### config.mk
export PLATFORM = ihp-sg13g2
export DESIGN_NAME = handshake_burst_fifo
export DESIGN_NICKNAME = d
export VERILOG_FILES = /design/src/rtl/handshake_fifo_pkg.sv /design/src/rtl/fifo_regfile_2p.sv /design/src/rtl/handshake_burst_fifo.sv
export SDC_FILE = /design/constraint.sdc
export NUM_CORES = 1
export LEC_CHECK = 0
export ABC_CLOCK_PERIOD_IN_PS = 1780
export BUFFER_PORTS_ARGS = -buffer_cell sg13g2_buf_2
export CORE_MARGIN = 20
export CORE_UTILIZATION = 60
export DETAILED_ROUTE_END_ITERATION = 8
export PLACE_DENSITY_LB_ADDON = 0.08
export SETUP_SLACK_MARGIN = 0.02
export SLEW_MARGIN = 10
export SYNTH_ARGS = -nofsm -noshare
export SYNTH_HDL_FRONTEND = slang
export SYNTH_SLANG_ARGS = --single-unit
### constraint.sdc
create_clock -name clk -period 1.78 [get_ports clk]
set_clock_uncertainty 0.2 [all_clocks]
set_input_delay 0 -clock clk [delete_from_list [all_inputs] [get_ports clk]]
set_output_delay 0 -clock clk [all_outputs]
set_load 0.1 [all_outputs]
### src/rtl/handshake_fifo_pkg.sv
// Shared helpers for the handshake burst FIFO: width derivation, pointer
// compare functions and the per-cycle operation encoding.
package handshake_fifo_pkg;

  // Widest pointer the compare helpers accept; callers zero-extend into it.
  localparam int PTR_BUS_W = 32;

  typedef logic [PTR_BUS_W-1:0] ptr_bus_t;

  // Encoded as {pop, push} so the handshake bits cast straight into it.
  typedef enum logic [1:0] {
    OP_IDLE = 2'b00,
    OP_PUSH = 2'b01,
    OP_POP  = 2'b10,
    OP_BOTH = 2'b11
  } fifo_op_e;

  function automatic int clog2(input int value);
    int result;
    result = 0;
    for (int i = 0; i < 31; i++) begin
      if ((1 << i) < value) result = i + 1;
    end
    return result;
  endfunction

  // Index bits plus one wrap bit.
  function automatic int ptr_width(input int depth);
    return clog2(depth) + 1;
  endfunction

  function automatic logic ptrs_empty(input ptr_bus_t rd_ptr, input ptr_bus_t wr_ptr);
    return rd_ptr == wr_ptr;
  endfunction

  // Full when the index bits match and only the wrap bit differs.
  function automatic logic ptrs_full(input ptr_bus_t rd_ptr, input ptr_bus_t wr_ptr,
                                     input int idx_w);
    return (rd_ptr ^ wr_ptr) == (ptr_bus_t'(1) << idx_w);
  endfunction

endpackage

### src/rtl/fifo_regfile_2p.sv
// DEPTH x DATA_WIDTH register array: one synchronous write port and one
// asynchronous read port.
module fifo_regfile_2p
  import handshake_fifo_pkg::*;
#(
  parameter int DATA_WIDTH = 8,
  parameter int DEPTH      = 16,
  parameter int ADDR_W     = clog2(DEPTH)
) (
  input  logic                  clk,
  input  logic                  we,
  input  logic [ADDR_W-1:0]     waddr,
  input  logic [DATA_WIDTH-1:0] wdata,
  input  logic [ADDR_W-1:0]     raddr,
  output logic [DATA_WIDTH-1:0] rdata
);

  logic [DATA_WIDTH-1:0] mem [DEPTH];

  // NOTE: storage carries no reset; pointers alone define which entries are
  // valid, and leaving the array unreset lets it map onto plain flops/LUTRAM.
  always_ff @(posedge clk) begin
    if (we) mem[waddr] <= wdata;
  end

  assign rdata = mem[raddr];

endmodule

### src/rtl/handshake_burst_fifo.sv
// Burst-absorbing first-word-fall-through FIFO ahead of the CDC handshake
// synchronizer. Define HANDSHAKE_BURST_FIFO_WATERMARK_EN for peak_level tracking.
module handshake_burst_fifo
  import handshake_fifo_pkg::*;
#(
  parameter int DATA_WIDTH = 8,
  parameter int DEPTH      = 16,
  parameter int AF_THRESH  = 12
) (
  input  logic                     clk,
  input  logic                     rst,
  input  logic                     in_valid,
  input  logic [DATA_WIDTH-1:0]    in_data,
  output logic                     in_ready,
  output logic                     out_valid,
  output logic [DATA_WIDTH-1:0]    out_data,
  input  logic                     out_ready,
  output logic [$clog2(DEPTH):0]   level,
  output logic                     almost_full,
  output logic [$clog2(DEPTH):0]   peak_level,
  input  logic                     peak_clr
);

  localparam int IDX_W = clog2(DEPTH);
  localparam int PTR_W = ptr_width(DEPTH);
  localparam logic [PTR_W-1:0] AF_LEVEL = PTR_W'(AF_THRESH);
  localparam logic [PTR_W-1:0] ONE      = PTR_W'(1);

  logic [PTR_W-1:0] rd_ptr_q, rd_ptr_d;
  logic [PTR_W-1:0] wr_ptr_q, wr_ptr_d;
  logic [PTR_W-1:0] level_q,  level_d;
  logic             almost_full_q, almost_full_d;

  logic     full;
  logic     empty;
  logic     push;
  logic     pop;
  fifo_op_e op;

  // Flags come from registered pointers only, so in_ready never depends on out_ready.
  assign empty = ptrs_empty(ptr_bus_t'(rd_ptr_q), ptr_bus_t'(wr_ptr_q));
  assign full  = ptrs_full(ptr_bus_t'(rd_ptr_q), ptr_bus_t'(wr_ptr_q), IDX_W);

  assign in_ready  = !full;
  assign out_valid = !empty;
  assign push      = in_valid && in_ready;
  assign pop       = out_valid && out_ready;
  assign op        = fifo_op_e'({pop, push});

  // NOTE: every always_comb output gets its hold value first, so no path
  // through the case can leave a signal unassigned and infer a latch.
  always_comb begin
    rd_ptr_d = rd_ptr_q;
    wr_ptr_d = wr_ptr_q;
    level_d  = level_q;
    unique case (op)
      OP_PUSH: begin
        wr_ptr_d = wr_ptr_q + ONE;
        level_d  = level_q + ONE;
      end
      OP_POP: begin
        rd_ptr_d = rd_ptr_q + ONE;
        level_d  = level_q - ONE;
      end
      OP_BOTH: begin
        wr_ptr_d = wr_ptr_q + ONE;
        rd_ptr_d = rd_ptr_q + ONE;
      end
      default: ;
    endcase
    almost_full_d = (level_d >= AF_LEVEL);
  end

  // NOTE: sequential state uses non-blocking assignments so every flop
  // samples the pre-edge values regardless of statement order.
  always_ff @(posedge clk) begin
    if (rst) begin
      rd_ptr_q      <= '0;
      wr_ptr_q      <= '0;
      level_q       <= '0;
      almost_full_q <= 1'b0;
    end else begin
      rd_ptr_q      <= rd_ptr_d;
      wr_ptr_q      <= wr_ptr_d;
      level_q       <= level_d;
      almost_full_q <= almost_full_d;
    end
  end

  assign level       = level_q;
  assign almost_full = almost_full_q;

  fifo_regfile_2p #(
    .DATA_WIDTH (DATA_WIDTH),
    .DEPTH      (DEPTH),
    .ADDR_W     (IDX_W)
  ) u_regfile (
    .clk   (clk),
    .we    (push),
    .waddr (wr_ptr_q[IDX_W-1:0]),
    .wdata (in_data),
    .raddr (rd_ptr_q[IDX_W-1:0]),
    .rdata (out_data)
  );

`ifdef HANDSHAKE_BURST_FIFO_WATERMARK_EN
  logic [PTR_W-1:0] peak_level_q, peak_level_d;

  // A clear reloads from the next level, so the clear cycle's occupancy is kept.
  always_comb begin
    peak_level_d = peak_level_q;
    if (peak_clr) begin
      peak_level_d = level_d;
    end else if (level_d > peak_level_q) begin
      peak_level_d = level_d;
    end
  end

  always_ff @(posedge clk) begin
    if (rst) peak_level_q <= '0;
    else     peak_level_q <= peak_level_d;
  end

  assign peak_level = peak_level_q;
`else
  logic unused_peak_clr;
  assign unused_peak_clr = peak_clr;
  assign peak_level      = '0;
`endif

endmodule
==> flow_metrics.env, run 1 <==
export IMPL_grt_pass1_wl_um=32080
export IMPL_clock_path_buffers=3
export IMPL_syn_to_final_growth_pct=24.45
export IMPL_drtIter0Drc=157
export IMPL_clock_sinks=148
export IMPL_drv_fanout=1
export IMPL_pin_count=34
export IMPL_yosysWarnings=1
export IMPL_synth_area_um2=12820
export IMPL_fin_hold_ws_ps=18.14
export IMPL_pwr_density_cell_nw_per_um2=642.9
export IMPL_drc=0
export IMPL_diodes=0
export IMPL_post_drt_wl_per_cell_um=27.61
export IMPL_syn_mean_instance_area_um2=26.71
export IMPL_viasPerCell=5.710
export IMPL_cts_clk_slew_worst_paths_ps=30
export IMPL_cap_viol_max_count=0
export IMPL_drive_gt1_share_pct=15.87
export IMPL_setup_viol=0
export IMPL_post_synth_num_cell_types=34
export IMPL_drt_pass1_iter_count=4
export IMPL_power_mw=10.26
export IMPL_hpwlAfterDp_um=14420
export IMPL_yosysSeqAreaShare_pct=56.55
export IMPL_grt_antenna_before_repair=0
export IMPL_synthCells=480
export IMPL_cp_max_fo=7
export IMPL_critical_path_endpoint_type="output pin"
export IMPL_numCtsBuffers=49
export IMPL_clock_fmax_ghz=0.5944
export IMPL_ir_drop_mv=6.859
export IMPL_die_x_um=186.2
export IMPL_fin_crit_ps=1682
export IMPL_grt_max_degree=17
export IMPL_grt_use_total_pct=8.112
export IMPL_fin_nets=734
export IMPL_grt_setup_unrepaired="no"
export IMPL_grt_overflow_total=0
export IMPL_worstMarginPinSlew_ps=430.9
export IMPL_synth_top_area_share_pct=56.55
export IMPL_numPortBuffers=27
export IMPL_gp_congestion=0.5003
export IMPL_ys_top_cells_by_area="dfrbpq_1, mux2_1, mux4_1, buf_1, buf_8"
export IMPL_p_leak_nw=413.2
export IMPL_final_antenna_net_count=0
export IMPL_violations="fanout limit"
export IMPL_cts_root_buffer="buf_8"
export IMPL_hold_violations=0
export IMPL_slew_headroom_pct=82.81
export IMPL_first_global_vias=4628
export IMPL_die_area_um2=34660
export IMPL_vias=4174
export IMPL_std_cell_rows=37
export IMPL_yosys_most_used_dff="dfrbpq_1"
export IMPL_critPathLaunchType="flip-flop"
export IMPL_h_tree_depth=5
export IMPL_dieHeight_um=186.2
export IMPL_min_period_over_period_pct=94.52
export IMPL_worstSkewPairLatency_ps=360
export IMPL_required_ps=1580
export IMPL_tap_cells=0
export IMPL_cts_tree="built"
export IMPL_criticalPathCategory="reg2out"
export IMPL_timing_setup_tns_ps=0
export IMPL_reg2reg_setup_slack_ps=140
export IMPL_synth_top_cell_by_area="dfrbpq_1"
export IMPL_start_util_pct=62.82
export IMPL_status="finished with violations"
export IMPL_drt_wl_total_um=20180
export IMPL_final_util_pct=78.18
export IMPL_maxSlewViolCount=0
export IMPL_core_area_um2=20410
export IMPL_synth_seq_cells=148
export IMPL_hp_class="in2reg"
export IMPL_cp_arrival_ps=1480
[flip-flops by register name (all words and copies together) (netlist names), named ones only]
| register | cells |
|---|---|
| u_regfile.mem | 128 |
| rd_ptr_q | 5 |
| level | 5 |
| almost_full | 1 |
| wr_ptr_q | 5 |
[where the power goes]
group          internal [mW]  total, mW  switching (mW)
registers               4.91       5.06           0.147
logic                  0.637       1.36           0.726
clock network           2.68       3.84            1.15
[per-stage QoR]
| stage | instance area, µm² | setup WS, ps | cells |
|---|---|---|---|
| 2_1_floorplan | 13920 | 28.59 | 631 |
| 3_3_place_gp | 14070 | 117.4 | 654 |
| 3_5_place_dp | 14070 | 67.23 | 654 |
| 4_1_cts | 15920 | 20.31 | 729 |
| 5_1_grt | 15960 | 22.72 | 731 |
| 6_report | 15960 | 97.57 | 731 |
[cells in the mapped netlist (2+ instances only)]
master / number
nor2_1: 25
buf_1: 35
mux4_1: 40
buf_2: 9
nor4_1: 2
nor2_2: 3
a21oi_1: 5
buf_8: 9
xor2_1: 14
nand2b_1: 3
nand3_1: 7
and2_1: 2
a22oi_1: 2
nand2_1: 14
xnor2_1: 4
o21ai_1: 2
nand2_2: 2
mux2_2: 4
mux2_1: 130
nor2b_1: 5
dfrbpq_1: 148
inv_1: 3
[layer usage]
| layer | GRT usage (%) | part of all wire [%] | wire (µm) | up-vias |
|---|---|---|---|---|
| Metal5 | 0 | 0 | 0 | - |
| Metal4 | 0.2220 | 1.8 | 364 | 0 |
| Metal2 | 20.94 | 57 | 11460 | 1906 |
| Metal1 | - | - | - | 2222 |
| Metal3 | 12.29 | 41 | 8359 | 46 |
[final timing paths]
| check | start | endpoint | depth (start not counted) |
|---|---|---|---|
| max | flip-flop | out_data[1] | 5 |
| min | in_data[2] | u_regfile.mem[15][2] | 3 |
| max reg2reg | wr_ptr_q[1] | u_regfile.mem[11][7] | 7 |
| min reg2reg | u_regfile.mem[14][6] | u_regfile.mem[14][6] | 1 |
[cell type report]
type	instances	area, µm²
flip-flops and latches	148	7254
multi-input cells	272	4935
fillers	712	4453
clock buffers	49	1504
tie cells	153	1110
repair buffers	94	1071
clock inverters	12	65.32
inverters	3	16.33
[what timing repair did]
item / in CTS / in global routing
endpoints found under the hold margin: 140 / 0
resized for setup: 11 / 2
hold buffers: 14 / 0
pin swaps: 0 / 2
setup buffers: 0 / 2
setup endpoints to repair: 8 / 55
[layout by cell type, fill, tap and decap left out, types with 4 or more instances in the layout]
cell type      synthesis  final
buf_16                 1     16
buf_8                  9     40
buf_2                  9     33
xor2_1                14     14
nand3_1                7      7
inv_1                  3     15
dfrbpq_1             148    146
tielo                  1      5
tiehi                  1    148
mux2_2                 4      4
mux4_1                40     40
mux2_1               130    130
nor2b_1                5      5
a21oi_1                5      5
buf_1                 35     28
nand2_1               14     13
dlygate4sd3_1          0     14
buf_4                  1     12
nor2_1                25     25
xnor2_1                4      4
[cells by family after synthesis]
kind of cell	Yosys count	synth area share, %
AOI/OAI and AO/OA	11	0.8910
xor gates and xnor gates	18	2.038
buffers and inverters	58	4.868
DFF	148	56.55
muxes	174	30.91
other	2	0.1132
and+or+nand+nor	69	4.628
[worst max-delay path, cell delays in order (launching register included)]
cell and delay, ps:
dfrbpq_2 220, buf_4 160, buf_1 170, mux4_1 190, mux4_1 220, buf_4 160
(Power assumes the default switching activity.)
==> run 2, diff against run 1 <==
Settings changed: CORE_UTILIZATION 60 to 56.
==> run 2 against run 1 <==
Against the previous run:
- the run still ends with fanout limit unresolved
- sequential share of layout area fell by 0.41 points
- sequential power barely moved
- design area rose by 0.88%
- wire length fell by 1.5%
- combinational power rose by 4%
- sequential cell count did not move
- cell count rose by 1.2%
- critical endpoint is now out_data[7]
- critical path depth did not move
- worst hold slack improved by 14 ps
==> flow_metrics.env, run 2 (synthesized netlist as in run 1, its figures left out) <==
export IMPL_timing_setup_tns_ps=0
export IMPL_p_leak_nw=512.2
export IMPL_hold_violations=0
export IMPL_maxSlewViolCount=0
export IMPL_r2r_cells=8
export IMPL_drtIter0Drc=160
export IMPL_cts_clk_slew_worst_paths_ps=30
export IMPL_viasPerCell=5.599
export IMPL_cts_tree="built"
export IMPL_fin_hold_ws_ps=32.48
export IMPL_grt_setup_unrepaired="no"
export IMPL_drt_wl_total_um=19890
export IMPL_required_ps=1580
export IMPL_diodes=0
export IMPL_largest_register_ffs=128
export IMPL_criticalPathCategory="reg2out"
export IMPL_layout_common_cells="tiehi, dfrbpq_1, mux2_1"
export IMPL_critical_path_endpoint_type="output pin"
export IMPL_grt_pass1_wl_um=31060
export IMPL_worstMarginPinSlew_ps=479.6
export IMPL_stdcell_area_um2=16100
export IMPL_setup_viol=0
export IMPL_cts_root_buffer="buf_8"
export IMPL_std_cell_rows=39
export IMPL_grt_use_total_pct=7.526
export IMPL_post_drt_wl_per_cell_um=26.87
export IMPL_drc=0
export IMPL_clock_fmax_ghz=0.5965
export IMPL_fin_crit_ps=1677
export IMPL_gp_congestion=0.5094
export IMPL_die_x_um=191.3
export IMPL_drt_pass1_iter_count=4
export IMPL_critPathLaunchType="flip-flop"
export IMPL_fillers=888
export IMPL_die_area_um2=36600
export IMPL_hpwlAfterDp_um=14500
export IMPL_start_util_pct=57.70
export IMPL_grt_overflow_total=0
export IMPL_core_area_um2=22220
export IMPL_ir_drop_mv=8.399
export IMPL_hp_class="in2reg"
export IMPL_final_common_cell="tiehi"
export IMPL_status="finished with violations"
export IMPL_pin_count=34
export IMPL_cap_viol_max_count=0
export IMPL_clock_path_buffers=3
export IMPL_drive_gt1_share_pct=15.81
export IMPL_cp_arrival_ps=1480
export IMPL_cp_max_fo=5
export IMPL_dieHeight_um=191.3
export IMPL_violations="fanout limit"
export IMPL_numCtsBuffers=49
export IMPL_grt_max_degree=17
export IMPL_post_dp_cell_area_um2=14110
export IMPL_first_global_vias=4642
export IMPL_final_antenna_net_count=0
export IMPL_clock_sinks=148
export IMPL_pwr_density_cell_nw_per_um2=640.2
export IMPL_slew_headroom_pct=80.87
export IMPL_fin_nets=743
export IMPL_top_register="u_regfile.mem"
export IMPL_h_tree_depth=5
export IMPL_min_period_over_period_pct=94.19
export IMPL_drv_fanout=1
export IMPL_numPortBuffers=27
export IMPL_worstSkewPairLatency_ps=370
export IMPL_vias=4143
export IMPL_whs_path_depth=3
export IMPL_grt_antenna_before_repair=0
export IMPL_tap_cells=0
export IMPL_syn_to_final_growth_pct=25.54
[run 2: final cells by class]
cell class              instances  area [µm²]  share of cell area (%)
flip-flops and latches        148        7252                   45.06
multi-input cells             272        4939                   30.68
clock buffers                  49        1504                   9.345
repair buffers                103        1208                   7.508
tie cells                     153        1110                   6.899
clock inverters                12       65.32                  0.4058
inverters                       3       16.33                  0.1015
[run 2: path summary, 6_finish.rpt]
kind,from,endpoint,slack (ps)
worst min register to register,u_regfile.mem[0][0],u_regfile.mem[0][0],110
worst min-delay path,in_data[7],u_regfile.mem[11][7],30
worst max register to register,rd_ptr_q[1],u_regfile.mem[14][0],180
worst max-delay path,flip-flop,out_data[7],100
[run 2: worst max-delay path: stages, from the launching register on]
cell      delay [ps]
dfrbpq_1         180
buf_4            120
buf_2            150
mux4_1           260
mux4_1           230
buf_4            160
[run 2: timing repair]
action                                 CTS  global route
setup endpoints to repair                7            48
endpoints found under the hold margin  148             0
pin swaps                                0             3
setup buffers                            0             5
hold buffers                            15             0
resized for setup                        9             7
[run 2: per-stage QoR]
step                power (mW)  worst slack, ps  util [%]  std cells
floorplan                6.140            28.59         -        631
global placement         6.425            103.0     63.49        659
detailed placement       6.436            81.70     63.49        659
CTS                      10.33            26.35     71.86        735
global route             10.59            43.58     72.44        740
finish                   10.30            103.4     72.44        740
[run 2: metal layers]
metal	vias up	global-route usage [%]	wire length, µm
Metal1	2226	-	-
Metal2	1870	18.37	10660
Metal3	47	12.32	8873
Metal4	0	0.1109	353
Metal5	-	0	0
[run 2: power breakdown]
part / switching, mW / total (mW) / internal (mW)
registers: 0.129 / 5.04 / 4.91
clock network: 1.16 / 3.84 / 2.68
logic: 0.731 / 1.42 / 0.688
total: 2.02 / 10.3 / 8.28
==> run 3, diff against run 2 <==
Settings changed: ABC_CLOCK_PERIOD_IN_PS 1780 to default, GPL_TIMING_DRIVEN from default to 0, SLEW_MARGIN 10 to 20.
==> run 3 against run 2 <==
Against the previous run:
- total power rose by 0.80%
- count of clock-buffer cells in the layout did not move
- combinational power rose by 7%
- via count rose by 2.5%
- cell count rose by 1.1%
- the run still ends with fanout limit unresolved
- critical path depth did not move
- register-to-register slack got worse by 60 ps
- largest power group unchanged
==> flow_metrics.env, run 3 (synthesized netlist as in run 1, its figures left out) <==
export IMPL_drv_fanout=1
export IMPL_violations="fanout limit"
export IMPL_first_global_vias=4665
export IMPL_grt_antenna_before_repair=0
export IMPL_criticalPathCategory="reg2out"
export IMPL_cap_viol_max_count=0
export IMPL_critPathLaunchType="flip-flop"
export IMPL_dieHeight_um=191.3
export IMPL_grt_use_total_pct=8.303
export IMPL_vias=4245
export IMPL_drtIter0Drc=212
export IMPL_status="finished with violations"
export IMPL_power_mw=10.39
export IMPL_cp_arrival_ps=1480
export IMPL_p_leak_nw=512.3
export IMPL_path_delay_family="multiplexers"
export IMPL_pwr_density_cell_nw_per_um2=638.4
export IMPL_post_drt_wl_per_cell_um=28.95
export IMPL_min_period_over_period_pct=94.23
export IMPL_grt_setup_unrepaired="no"
export IMPL_start_util_pct=57.70
export IMPL_crit_buf_inv=3
export IMPL_worst_slack_ps=102.6
export IMPL_cts_clk_slew_worst_paths_ps=20
export IMPL_drc=0
export IMPL_diodes=0
export IMPL_crit_path_cell_trace="buf_4 -> buf_8 -> mux4_1 -> mux4_1 -> buf_4"
export IMPL_final_common_cell="tiehi"
export IMPL_pin_count=34
export IMPL_drt_pass1_iter_count=4
export IMPL_clock_path_buffers=3
export IMPL_die_area_um2=36600
export IMPL_final_util_pct=73.22
export IMPL_hold_violations=0
export IMPL_required_ps=1580
export IMPL_final_antenna_net_count=0
export IMPL_grt_max_degree=17
export IMPL_tap_cells=0
export IMPL_maxSlewViolCount=0
export IMPL_grt_pass1_wl_um=33540
export IMPL_drt_wl_total_um=21660
export IMPL_hpwlAfterDp_um=15930
export IMPL_h_tree_depth=5
export IMPL_top_register="u_regfile.mem"
export IMPL_viasPerCell=5.675
export IMPL_cp_slowest_cell="mux4_1"
export IMPL_worstMarginPinSlew_ps=433.2
export IMPL_setup_viol=0
export IMPL_slowest_delay_ps=250
export IMPL_layout_common_cells="tiehi, dfrbpq_1, mux2_1"
export IMPL_critical_path_endpoint_type="output pin"
export IMPL_cts_root_buffer="buf_8"
export IMPL_dp_slack_ps=-459.0
export IMPL_gp_congestion=0.5095
export IMPL_cts_tree="built"
export IMPL_numCtsBuffers=49
export IMPL_grt_overflow_total=0
export IMPL_fin_nets=751
export IMPL_hp_class="in2reg"
export IMPL_clock_sinks=148
export IMPL_ir_drop_mv=5.231
export IMPL_std_cell_rows=39
export IMPL_cp_max_fo=8
export IMPL_slew_headroom_pct=82.72
export IMPL_worstSkewPairLatency_ps=370
export IMPL_clock_fmax_ghz=0.5962
export IMPL_core_area_um2=22220
export IMPL_syn_to_final_growth_pct=26.89
export IMPL_fin_crit_ps=1677
export IMPL_numPortBuffers=17
export IMPL_die_x_um=191.3
export IMPL_largest_register_ffs=128
export IMPL_drive_gt1_share_pct=15.64
==> run 3: cell types whose count changed in the layout (fill, tap and decap cells not counted) <==
cell	delta
buf_8	+11
dfrbpq_2	+2
nor2_1	+1
dlygate4sd3_1	-3
and3_1	-1
buf_16	-1
buf_2	-16
buf_4	+4
nor2_2	-1
dfrbpq_1	-2
buf_1	+13
and3_2	+1
==> run 3: cell type report <==
class                           count  area (µm²)
Inverter                            3       16.33
Tie cell                          153        1110
Clock buffer                       49        1504
Multi-Input combinational cell    272        4935
Buffer                             52       586.1
Fill cell                         840        5951
Sequential cell                   148        7256
Timing Repair Buffer               59       794.7
Clock inverter                     12       65.32
==> run 3: tightest hold or removal path, stage by stage <==
cell and delay, ps:
dlygate4sd3_1 360, buf_1 140, mux2_1 130
==> run 3: stage by stage <==
stage                     setup TNS, ps  instances  hold WS [ps]  cell area [µm²]
after floorplan                       0        631        -24.28            13920
after global placement                0        648         73.53            14070
after detailed placement         -35640        669        -30.68            14230
after CTS                             0        744         67.93            16210
after global routing                  0        748         96.82            16270
final                                 0        748         95.61            16270
==> run 3: worst paths after layout <==
path,startpoint,end,slack [ps],cells after the start
setup / recovery,flip-flop,out_data[3],100,5
hold / removal,in_data[2],u_regfile.mem[6][2],100,3
setup reg to reg,wr_ptr_q[3],u_regfile.mem[14][3],120,10
hold reg to reg,u_regfile.mem[2][6],u_regfile.mem[2][6],110,1
==> run 3: what timing repair did <==
| action | CTS | global route |
|---|---|---|
| endpoints found under the hold margin | 86 | 0 |
| hold buffers | 12 | 0 |
| pin swaps | 2 | 2 |
| gates resized for setup | 43 | 8 |
| endpoints found under the setup margin | 150 | 117 |
| setup buffers | 4 | 5 |
==> run 3: metal layers <==
| layer | wire, µm | track usage (%) |
|---|---|---|
| Metal5 | 0 | 0 |
| Metal4 | 365 | 0 |
| Metal3 | 8947 | 12.40 |
| Metal2 | 12340 | 21.93 |
==> run 3: power breakdown <==
part / total, mW / internal, mW / switching [mW]
logic: 1.52 / 0.721 / 0.795
clock network: 3.84 / 2.68 / 1.16
registers: 5.03 / 4.91 / 0.114
total: 10.4 / 8.31 / 2.07
